File: src/rtl/tia_d1_biphase.sv
// Two-phase non-overlapping clock generator (phi1/phi2, period 4 clk) with one
// D1 master/slave delay cell and an inverted master tap for the TIA timing chain.
module tia_d1_biphase (
    input  logic clk,
    input  logic r,
    input  logic in,
    output logic phi1,
    output logic phi2,
    output logic rl,
    output logic tap,
    output logic out
);

    typedef enum logic [1:0] {
        P0 = 2'd0,
        P1 = 2'd1,
        P2 = 2'd2,
        P3 = 2'd3
    } phase_t;

    phase_t ph;
    phase_t ph_next;
    logic   m;

    always_comb begin
        // NOTE: default assignment first so no path leaves ph_next unassigned (no latch).
        ph_next = P0;
        case (ph)
            P0: ph_next = P1;
            P1: ph_next = P2;
            P2: ph_next = P3;
            P3: ph_next = P0;
            default: ph_next = P0;
        endcase
    end

    // Phases are decoded from ph_next so phi1/phi2 come straight off flops,
    // changing on the same edge as ph with no decode glitches.
    always_ff @(posedge clk or posedge r) begin
        if (r) begin
            // NOTE: non-blocking assignments for all sequential state.
            ph   <= P3;
            phi1 <= 1'b0;
            phi2 <= 1'b0;
            m    <= 1'b0;
            out  <= 1'b0;
            rl   <= 1'b1;
        end else begin
            ph   <= ph_next;
            phi1 <= (ph_next == P0);
            phi2 <= (ph_next == P2);
            if (ph == P0) m   <= in;
            if (ph == P1) out <= m;
            // rl covers the first full phi1/phi2 cycle after release, then stays low.
            if (ph == P2) rl  <= 1'b0;
        end
    end

    assign tap = ~m;

endmodule

File: config.mk
export PLATFORM = asap7
export DESIGN_NAME = tia_d1_biphase
export DESIGN_NICKNAME = d
export VERILOG_FILES = /design/src/rtl/tia_d1_biphase.sv
export SDC_FILE = /design/constraint.sdc
export NUM_CORES = 1
export LEC_CHECK = 0
export BUFFER_PORTS_ARGS = -buffer_cell BUFx3_ASAP7_75t_R
export CAP_MARGIN = 10
export CORE_AREA = 2 2 6.1 6.3
export CORNER = BC
export CTS_CLUSTER_DIAMETER = 20
export DETAILED_ROUTE_END_ITERATION = 10
export DIE_AREA = 0 0 8.1 8.3
export SYNTH_ARGS = -nofsm -noshare
export SYNTH_HDL_FRONTEND = slang
export SYNTH_SLANG_ARGS = --single-unit
File: constraint.sdc
# times in ps, capacitances in fF
create_clock -name clk -period 300 [get_ports clk]
set_clock_uncertainty 10 [all_clocks]
set_input_delay 60 -clock clk [delete_from_list [all_inputs] [get_ports clk]]
set_output_delay 60 -clock clk [all_outputs]
set_load 0.5 [all_outputs]
Yosys cells after proc, flatten, opt, wreduce, memory -nomap -nowiden
Index checks and enable logic that the tools add are counted.
{ "word_totals": {"regBits": 7, "elab_cells": 14, "input_bits": 3, "output_inout_bits": 5} }
{ "classes": {"n_eq_ne": 4, "mux": 1, "n_reduce_logical": 2, "bitwise": 1} }
{ "op_table": {"columns": ["operator", "count"], "rows": [
  ["$pmux 2 s4", 1],
  ["$eq 2x2->1 const B", 3],
  ["$logic_not 2->1", 2],
  ["$eq 2x1->1 const B", 1],
  ["$not 1->1", 1]
]} }

Logic depth before layout (Yosys ltp)
Gate-level depths: netlist (run 1).
{ "logic_depth": {"word_depth": 3, "ltp_mapped": 3, "depth_no_buf": 3} }

Worst setup path after synthesis (run 1)
No wires, ideal clock.
{ "synth_path": {"path_kind": "flip-flop to flip-flop", "startpoint": "register ph[0]", "endpoint": "register m", "n_path_buf": 0, "arrival_time_ps": 91.8, "slack_ps": 183.5, "stages_incl_launch_ff": 4, "required_time_ps": 275.4, "period_less_slack_ps": 116.5, "path_cell_list": "DFFASRHQNx1 > INVx4 > OR3x1 > AND2x2"} }
{ "synth_via": {"elab_chain_cells": 1} }
{ "synth_rtl": {"columns": ["item", "line_no", "rtl"], "rows": [
  ["start: declaration", "21", "phase_t ph;"],
  ["start signal: assignment", "49", "ph <= ph_next;"],
  ["$logic_not 2->1", "52", "if (ph == P0) m <= in;"],
  ["end signal: assignment", "52", null],
  ["end: declaration", "23", "logic m;"]
]} }
No other way between the ends.
A chain may end at the register's enable or synchronous reset.

Final worst setup path (run 1)
{ "layout_path": {"startpoint": "register m", "endpoint": "output tap"} }
{ "layout_via": {"elab_chain_cells": 1} }
{ "layout_rtl": {"columns": ["item", "line_no", "rtl"], "rows": [
  ["$not 1->1", "59", "assign tap = ~m;"],
  ["end: declaration", "10", "output logic tap,"]
]} }
No other way between the ends.

==> flow_summary.json, run 1 <==
{
  "worst_path_buffer_plus_inverter_count": 1,
  "final-max-slew-violation-count": 0,
  "max-cap-violations": 0,
  "synthXorXnorAreaFrac": 0.0399,
  "critical_path.top_delay_family": "flip-flops",
  "period_minus_slack_ps": 167,
  "leakagePower_nw": 2.68,
  "synth_largest_area_cell": "DFFASRHQNx1",
  "synthAdderAreaFrac": 0,
  "timing.fmax_ghz": 6.00,
  "combinationalPowerShare": 0.065,
  "layout.nets": 45,
  "hpwlAfterDp_um": 49.6,
  "slew_headroom": 0.839,
  "place.detailed.instances": 67,
  "critPathRequiredTime_ps": 230,
  "finalSetupTns_ps": 0,
  "place_congestion": 0.508,
  "arrival_ps": 97,
  "main_combinational_cell_family_by_area_after_synthesis": "compound AO/OA/AOI/OAI gates",
  "cts_made_buffers": 3,
  "end_kind": "primary output",
  "crit_path_max_fanout": 3,
  "grt_start_max_net_pins": 8,
  "switchingPower_mw": 0.0155,
  "dieArea_sq_um": 67.2,
  "antenna-diode-count": 0,
  "htree_num_levels": 1,
  "cts_tree": "done",
  "grt_first_pass_wirelength_um": 103,
  "cts_hold_repair.buffers": 0,
  "avgViaCountPerCell": 3.46,
  "route.detailed.drc": 0,
  "postLayoutCoreUtil": 0.375,
  "ios": 8,
  "initial_utilization": 0.249,
  "grt_pass1_vias": 240,
  "synth_top_cell_area_share": 0.659,
  "rsz0062_at_grt": "false",
  "slowest_stage": "DFFASRHQNx1",
  "initialDrtViolationCount": 0,
  "detail_route.wirelength_um": 61,
  "post_synth.cell_area_avg_sq_um": 0.168,
  "seqPwrFrac": 0.423,
  "worst_skew_pair.late_latency_ps": 27,
  "gates_resized_cts_repair": 0,
  "power_report.internal_total_mw": 0.0441,
  "via_count": 246,
  "clockRootBuffer": "BUFx2",
  "p_sw_frac": 0.261,
  "firstDrtPassIters": 1,
  "start_kind": "register",
  "detail-route-antenna-nets": 0,
  "timing.final.hold_violations": 0,
  "power_density_mw_per_mm2": 9830,
  "synthCells": 24,
  "timing.hold.worst.class": "input port to async pin",
  "netlist_top_cells_area": "DFFASRHQNx1, INVx1, OA21x2",
  "syn_area_sq_um": 4.02,
  "clock_sink_count": 7,
  "cts_buffer_depth": 2,
  "worstMarginPinSlew_ps": 51.6,
  "cts_setup_buffers": 0,
  "dpl_cell_area_sq_um": 5.77,
  "synth.yosys.seq_area_share": 0.659,
  "vdd_ir_drop_max_mv": 1.40,
  "post_layout_nonfiller_instances": 71,
  "flops_latches_synth": 7,
  "synthDistinctLibCells": 12,
  "post_synth_and_or_nand_nor_area_fraction": 0.0870,
  "fin_area_sq_um": 6.07,
  "synth_compound_area_frac": 0.109,
  "fraction_of_final_layout_cells_with_drive_strength_greater_than_1": 0.439,
  "cpPeakStageDelay_ps": 51,
  "area_growth_syn_to_layout_pct": 50.7,
  "synth_warnings": 1,
  "die_height_um": 8.30,
  "globalRoute.totalOverflow": 0,
  "portBuffers": 7,
  "core-area_sq_um": 16.2,
  "finalHoldWorstSlack_ps": 30.4,
  "clock_power_share": 0.512,
  "fp-row-count": 15,
  "global_route.usage.total": 0.0133,
  "route.detailed.wl_per_inst_um": 0.859,
  "clk_pin_slew_ps": 11,
  "die_x_um": 8.10,
  "path_cells": "BUFx3",
  "run_status": "complete, no violations",
  "setup.worst_path.class": "register to primary output",
  "setup_viol_count_final": 0,
  "final.period_utilization": 0.555
}
-- path summary, 6_finish.rpt --
path	from	cells after the start	slack [ps]	end
max	m	1	133	tap
max reg2reg	ph[0]	3	177	m
min reg2reg	m	1	34	out
min	r	2	30	phi1
max in group asynchronous	r	2	221	rl
min in group clk	m	1	34	out
-- cell usage in the layout, fill, tap and decap left out, types with 2 or more instances in the layout --
| cell type | netlist | final |
|---|---|---|
| BUFx2 | 0 | 4 |
| INVx1 | 5 | 5 |
| DFFASRHQNx1 | 7 | 7 |
| BUFx3 | 0 | 7 |
| TIEHIx1 | 1 | 7 |
| AND2x2 | 2 | 2 |
| OA21x2 | 2 | 2 |
-- flip-flops by register name, summed over array words and instances (netlist names) --
name  cells
ph        2
m         1
out       1
phi1      1
phi2      1
rl        1
-- cell type report --
type | instances | area (sq um)
Fill cell | 80 | 10.1
Clock buffer | 4 | 0.292
Timing Repair Buffer | 7 | 0.612
Multi-Input combinational cell | 9 | 0.948
Tap cell | 30 | 0.875
Tie cell | 7 | 0.306
Sequential cell | 7 | 2.65
Inverter | 7 | 0.379
-- cells in the mapped netlist --
cell         number
NOR2x1            1
AND2x2            2
TIEHIx1           1
DFFASRHQNx1       7
OR3x1             1
AOI21x1           1
INVx4             1
INVx3             1
OA21x2            2
INVx1             5
XOR2x2            1
OAI21x1           1
-- metrics by stage --
stage | setup WS, ps | power (mW)
floorplan | 184 | 0.0278
global placement | 164 | 0.0296
detailed placement | 163 | 0.0296
CTS | 133 | 0.0600
global route | 130 | 0.0622
finish | 133 | 0.0596
-- power by group through the flow --
stage	sequential, mW	clock (mW)	combinational (mW)
floorplan	0.0256	0	0.00212
global placement	0.0257	0	0.00387
detailed placement	0.0257	0	0.00389
CTS	0.0253	0.0308	0.00390
global route	0.0253	0.0328	0.00413
finish	0.0253	0.0305	0.00387
-- metal layers --
layer,wire length (um),share of wire,vias to the layer above,track usage
M7,0,0,-,0
M6,0,0,0,0
M5,3,0.049,0,0.0106
M4,10,0.16,6,0.0168
M3,19,0.31,11,0.0167
M2,28,0.46,134,0.0240
M1,-,-,95,-
-- kinds of logic (layout without fill, tap and decap cells) --
kind of cell    Yosys count  after routing
compound gates            4              4
other cells               1              7
simple gates              4              4
buf+inv                   7             18
xor+xnor                  1              1
flops                     7              7
Note: power is estimated with default switching activity, not from simulation.
==> inputs of run 2 (changes only) <==
--- a/config.mk
+++ b/config.mk
@@ -5,6 +5,7 @@
 export SDC_FILE = /design/constraint.sdc
 export NUM_CORES = 1
 export LEC_CHECK = 0
+export ABC_AREA = 1
 export BUFFER_PORTS_ARGS = -buffer_cell BUFx3_ASAP7_75t_R
 export CAP_MARGIN = 10
 export CORE_AREA = 2 2 6.1 6.3
==> constraint.sdc (replaced) <==
# times in ps, capacitances in fF
create_clock -name clk -period 170 [get_ports clk]
set_clock_uncertainty 10 [all_clocks]
set_input_delay 34 -clock clk [delete_from_list [all_inputs] [get_ports clk]]
set_output_delay 34 -clock clk [all_outputs]
set_load 0.5 [all_outputs]
==> run 2 against run 1 <==
- clock power is 75% higher
- synthesized cell count is 21% higher
- via count is 2.4% higher
- die area stayed put
- critical path type unchanged
==> flow_summary.json, run 2 <==
{
  "syn_area_sq_um": 4.83,
  "cts_setup_buffers": 0,
  "avgViaCountPerCell": 3.41,
  "synth_warnings": 1,
  "worstMarginPinSlew_ps": 78.7,
  "netlist_top_cells_area": "DFFASRHQNx1, NAND3x1, BUFx6f",
  "start_kind": "register",
  "cpPeakStageDelay_ps": 47,
  "yosysMostFrequentCell": "DFFASRHQNx1",
  "slowest_stage": "DFFASRHQNx1",
  "setup_viol_count_final": 0,
  "cts_made_buffers": 3,
  "fill_cells": 91,
  "crit_path_max_fanout": 2,
  "final.period_utilization": 0.819,
  "final.setup.worst_slack_ps": 30.8,
  "route.detailed.wl_per_inst_um": 0.824,
  "hpwlAfterDp_um": 52.5,
  "setup.worst_path.class": "register to primary output",
  "area_growth_syn_to_layout_pct": 36.3,
  "antenna-diode-count": 0,
  "finalSetupTns_ps": 0,
  "ios": 8,
  "run_status": "complete, no violations",
  "clockRootBuffer": "BUFx2",
  "max-cap-violations": 0,
  "rsz0062_at_grt": "false",
  "clock_sink_count": 7,
  "htree_num_levels": 1,
  "fp-row-count": 15,
  "synth_top_cell_area_share": 0.550,
  "final-max-slew-violation-count": 0,
  "finalHoldWorstSlack_ps": 4.71,
  "post_layout_nonfiller_instances": 74,
  "largest_register_ffs": 2,
  "cts_buffer_depth": 2,
  "globalRoute.totalOverflow": 0,
  "power_density_mw_per_mm2": 16200,
  "vdd_ir_drop_max_mv": 2.84,
  "die_height_um": 8.30,
  "synth_top_cells_by_count": "DFFASRHQNx1, INVx1, INVx4",
  "groute.layer.m4.usage": 0.0174,
  "global_route.usage.total": 0.0132,
  "grt_first_pass_wirelength_um": 107,
  "synth.yosys.seq_area_share": 0.550,
  "globalRoute.busiestLayer": "M2",
  "leakagePower_nw": 3.08,
  "initial_utilization": 0.298,
  "timing.final.hold_violations": 0,
  "route.detailed.drc": 0,
  "final_cell_mix": "BUFx3, DFFASRHQNx1, TIEHIx1",
  "path_cells": "INVx4 > BUFx3",
  "synthCells": 29,
  "die_x_um": 8.10,
  "synthDistinctLibCells": 13,
  "period_minus_slack_ps": 139,
  "firstDrtPassIters": 2,
  "layout.nets": 48,
  "timing.reg2reg.worst_path_depth": 3,
  "dieArea_sq_um": 67.2,
  "asyncSetResetFlopFracSynth": 1.00,
  "initialDrtViolationCount": 5,
  "fraction_of_final_layout_cells_with_drive_strength_greater_than_1": 0.409,
  "flops_latches_synth": 7,
  "largest-register": "ph",
  "arrival_ps": 95,
  "synth_largest_area_cell": "DFFASRHQNx1",
  "cts_tree": "done",
  "via_count": 252,
  "core-area_sq_um": 16.2,
  "place.detailed.instances": 70,
  "grt_start_max_net_pins": 9,
  "grtUsagem2": 0.0255,
  "grt_pass1_vias": 251,
  "worst_skew_pair.late_latency_ps": 27,
  "place_ws_ps": 40.4,
  "detail-route-antenna-nets": 0,
  "synth_flop_cell": "DFFASRHQNx1",
  "gates_resized_cts_repair": 0,
  "clk_pin_slew_ps": 11,
  "portBuffers": 7,
  "place_congestion": 0.479,
  "slew_headroom": 0.754,
  "timing.hold.worst.class": "input port to async pin",
  "timing.fmax_ghz": 7.18,
  "end_kind": "primary output",
  "detail_route.wirelength_um": 61,
  "critPathRequiredTime_ps": 126,
  "grt.m3_usage": 0.0181,
  "post_synth.cell_area_avg_sq_um": 0.166,
  "cts_hold_repair.buffers": 0
}
## run 2: changes by cell type after synthesis
| cell | before | now |
|---|---|---|
| XOR2x1 | 0 | 1 |
| BUFx6f | 0 | 2 |
| NAND3x1 | 0 | 2 |
| INVx3 | 1 | 0 |
| AND2x2 | 2 | 0 |
| XOR2x2 | 1 | 0 |
| INVx2 | 0 | 1 |
| OA21x2 | 2 | 1 |
| NAND2x2 | 0 | 2 |
| INVx4 | 1 | 3 |
| OR3x1 | 1 | 0 |
| NOR2x1 | 1 | 2 |
## run 2: kinds of logic after synthesis
kind of cell | synth area share
compound gates | 0.0695
xor+xnor | 0.0363
buf+inv | 0.172
flops | 0.550
simple gates | 0.163
other cells | 0.00906
## run 2: power breakdown
part / internal (mW) / leakage (nW) / switching (mW)
sequential: 0.0437 / 0.789 / 0.000970
clock: 0.0310 / 0.174 / 0.0225
combinational: 0.00355 / 2.12 / 0.00515
## run 2: worst max-delay path, delay by kind of cell (launching register included)
kind,cells,cell delay [ps]
buffers and inverters,2,21
DFF,1,47
## run 2: cell type report
type | instances | area [sq um] | share of cell area
timing repair buffer | 7 | 0.612 | 0.0931
tie | 7 | 0.306 | 0.0466
inverter | 9 | 0.539 | 0.0820
sequential | 7 | 2.65 | 0.404
tap | 30 | 0.875 | 0.133
clock buffer | 4 | 0.292 | 0.0443
multi-input combinational | 10 | 1.30 | 0.197
## run 2: worst paths after layout
kind,start,end,slack (ps)
setup / recovery,out,out,31
hold / removal,r,phi2,5
setup reg to reg,ph[0],out,39
hold reg to reg,rl,rl,35
max in group asynchronous,r,ph[0],118
min in group clk,in,m,15
## run 2: per-layer routing
layer	vias to the layer above	routed length, um
M4	1	13
M7	-	0
M5	0	0
M6	0	0
M3	18	22
M1	101	-
M2	132	24
## run 2: stage by stage
step | instance area, sq um | utilization | power (mW)
floorplan | 5.09 | - | 0.0509
global placement | 6.28 | 0.388 | 0.0543
detailed placement | 6.28 | 0.388 | 0.0543
CTS | 6.58 | 0.406 | 0.108
global route | 6.58 | 0.406 | 0.110
finish | 6.58 | 0.406 | 0.107
==> inputs of run 3 (changes only) <==
==> constraint.sdc (replaced) <==
# times in ps, capacitances in fF
create_clock -name clk -period 140 [get_ports clk]
set_clock_uncertainty 10 [all_clocks]
set_input_delay 28 -clock clk [delete_from_list [all_inputs] [get_ports clk]]
set_output_delay 28 -clock clk [all_outputs]
set_load 0.5 [all_outputs]
==> run 3 against run 2 <==
- cell count is 5.4% higher
- register-to-register slack worse by 18 ps
- first-iteration DRC count is 60% lower
- clock-buffer cell count stayed put
- largest power group unchanged
- largest cell class unchanged
- sequential share of layout area is 2.0 points lower
- routed wire length is 3.3% higher
- via count is 7.5% higher
- clock power is 23% higher
- critical endpoint unchanged
==> flow_summary.json, run 3 (same netlist as run 2, synthesis figures left out) <==
{
  "run_status": "complete, no violations",
  "final-max-slew-violation-count": 0,
  "holdCritStartpoint": "in",
  "final.period_utilization": 0.950,
  "groute.layer.m4.usage": 0.0150,
  "vdd_ir_drop_max_mv": 3.23,
  "slew_headroom": 0.846,
  "finalHoldWorstSlack_ps": 8.63,
  "route.detailed.wl_per_inst_um": 0.808,
  "via_count": 271,
  "whs_endpoint": "m",
  "detail-route-antenna-nets": 0,
  "globalRoute.totalOverflow": 0,
  "hpwlAfterDp_um": 55.3,
  "timing.hold.worst.class": "input port to register",
  "portBuffers": 7,
  "leakagePower_nw": 3.49,
  "global_route.usage.total": 0.0151,
  "cts_buffer_depth": 2,
  "route.detailed.drc": 0,
  "place_congestion": 0.496,
  "globalRoute.busiestLayer": "M2",
  "fill_cells": 95,
  "period_minus_slack_ps": 133,
  "crit_path_max_fanout": 2,
  "area_growth_syn_to_layout_pct": 43.2,
  "start_kind": "register",
  "clockRootBuffer": "BUFx2",
  "end_kind": "primary output",
  "cpPeakStageDelay_ps": 47,
  "grt_first_pass_wirelength_um": 123,
  "initial_utilization": 0.298,
  "dieArea_sq_um": 67.2,
  "clk_pin_slew_ps": 11,
  "avgViaCountPerCell": 3.47,
  "max-cap-violations": 0,
  "grt.m3_usage": 0.0218,
  "timing.final.hold_violations": 0,
  "fraction_of_final_layout_cells_with_drive_strength_greater_than_1": 0.458,
  "path_cells": "INVx4 > BUFx3",
  "cts_tree": "done",
  "finalSetupTns_ps": 0,
  "detail_route.wirelength_um": 63,
  "timing.reg2reg.worst_path_depth": 4,
  "largest_register_ffs": 2,
  "worstMarginPinSlew_ps": 49.2,
  "antenna-diode-count": 0,
  "ios": 8,
  "power_density_mw_per_mm2": 19000,
  "setup_viol_count_final": 0,
  "grt_pass1_vias": 288,
  "timing.fmax_ghz": 7.52,
  "core-area_sq_um": 16.2,
  "layout_commonest_cell": "BUFx3",
  "slowest_stage": "DFFASRHQNx1",
  "critical_path.top_delay_family": "flip-flops",
  "endpoint_of_the_worst_slack_reg_to_reg_timing_path": "m",
  "arrival_ps": 95,
  "rsz0062_at_grt": "false",
  "grt_start_max_net_pins": 8,
  "r2r-start": "ph[0]",
  "fp-row-count": 15,
  "layout.nets": 52,
  "htree_num_levels": 1,
  "worst_skew_pair.late_latency_ps": 27,
  "die_x_um": 8.10,
  "reg2reg_setup_slack_ps": 21,
  "worst_path_buffer_plus_inverter_count": 2,
  "critPathRequiredTime_ps": 102,
  "largest-register": "ph",
  "final_cell_mix": "BUFx3, DFFASRHQNx1, TIEHIx1",
  "holdPathStages": 3,
  "firstDrtPassIters": 2,
  "cts_made_buffers": 3,
  "gates_resized_cts_repair": 0,
  "clock_sink_count": 7,
  "die_height_um": 8.30,
  "grtUsagem2": 0.0292,
  "initialDrtViolationCount": 2,
  "setup.worst_path.class": "register to primary output"
}
[run 3: report_power, final]
group | total (mW) | switching (mW) | internal [mW]
Sequential | 0.0542 | 0.00118 | 0.0530
Clock | 0.0657 | 0.0280 | 0.0376
Combinational | 0.0112 | 0.00639 | 0.00477
Total | 0.131 | 0.0356 | 0.0954
[run 3: through the flow]
stage	util	cells	setup slack (ps)	cell area [sq um]	power [mW]
after CTS	0.427	78	5.88	6.91	0.133
after floorplan	-	35	28.5	5.09	0.0618
after global placement	0.405	73	23.4	6.55	0.0659
after detailed placement	0.405	73	23.0	6.55	0.0660
final	0.427	78	7.05	6.91	0.131
after global routing	0.427	78	4.27	6.91	0.136
[run 3: how the worst max path moves through the flow]
stage | from | to | slack [ps] | depth (start not counted)
after floorplan | ph[0] | m | 28 | 4
after global placement | ph[0] | m | 23 | 4
after detailed placement | ph[0] | m | 23 | 4
after CTS | out | out | 6 | 2
after global routing | out | out | 4 | 2
final | out | out | 7 | 2
[run 3: cell type report]
type | instances | area [sq um] | area share
tap | 30 | 0.875 | 0.127
timing repair buffer | 11 | 0.948 | 0.137
sequential | 7 | 2.65 | 0.384
clock buffer | 4 | 0.292 | 0.0422
multi-input combinational | 10 | 1.30 | 0.188
tie | 7 | 0.306 | 0.0443
inverter | 9 | 0.539 | 0.0781
[run 3: timing repair]
item / 4_1_cts / 5_1_grt
setup buffers: 0 / 0
endpoints found under the hold margin: 4 / 0
hold buffers: 1 / 0
[run 3: layer usage]
| layer | up-vias | routed length, um |
|---|---|---|
| M7 | - | 0 |
| M6 | 0 | 0 |
| M5 | 0 | 2 |
| M4 | 4 | 10 |
| M3 | 17 | 24 |
| M2 | 142 | 26 |
| M1 | 108 | - |
[run 3: worst register-to-register path, stage by stage, from the launching register on]
cell         delay [ps]
DFFASRHQNx1          47
BUFx3                22
AOI21x1              11
INVx2                 8
NAND2x2               7
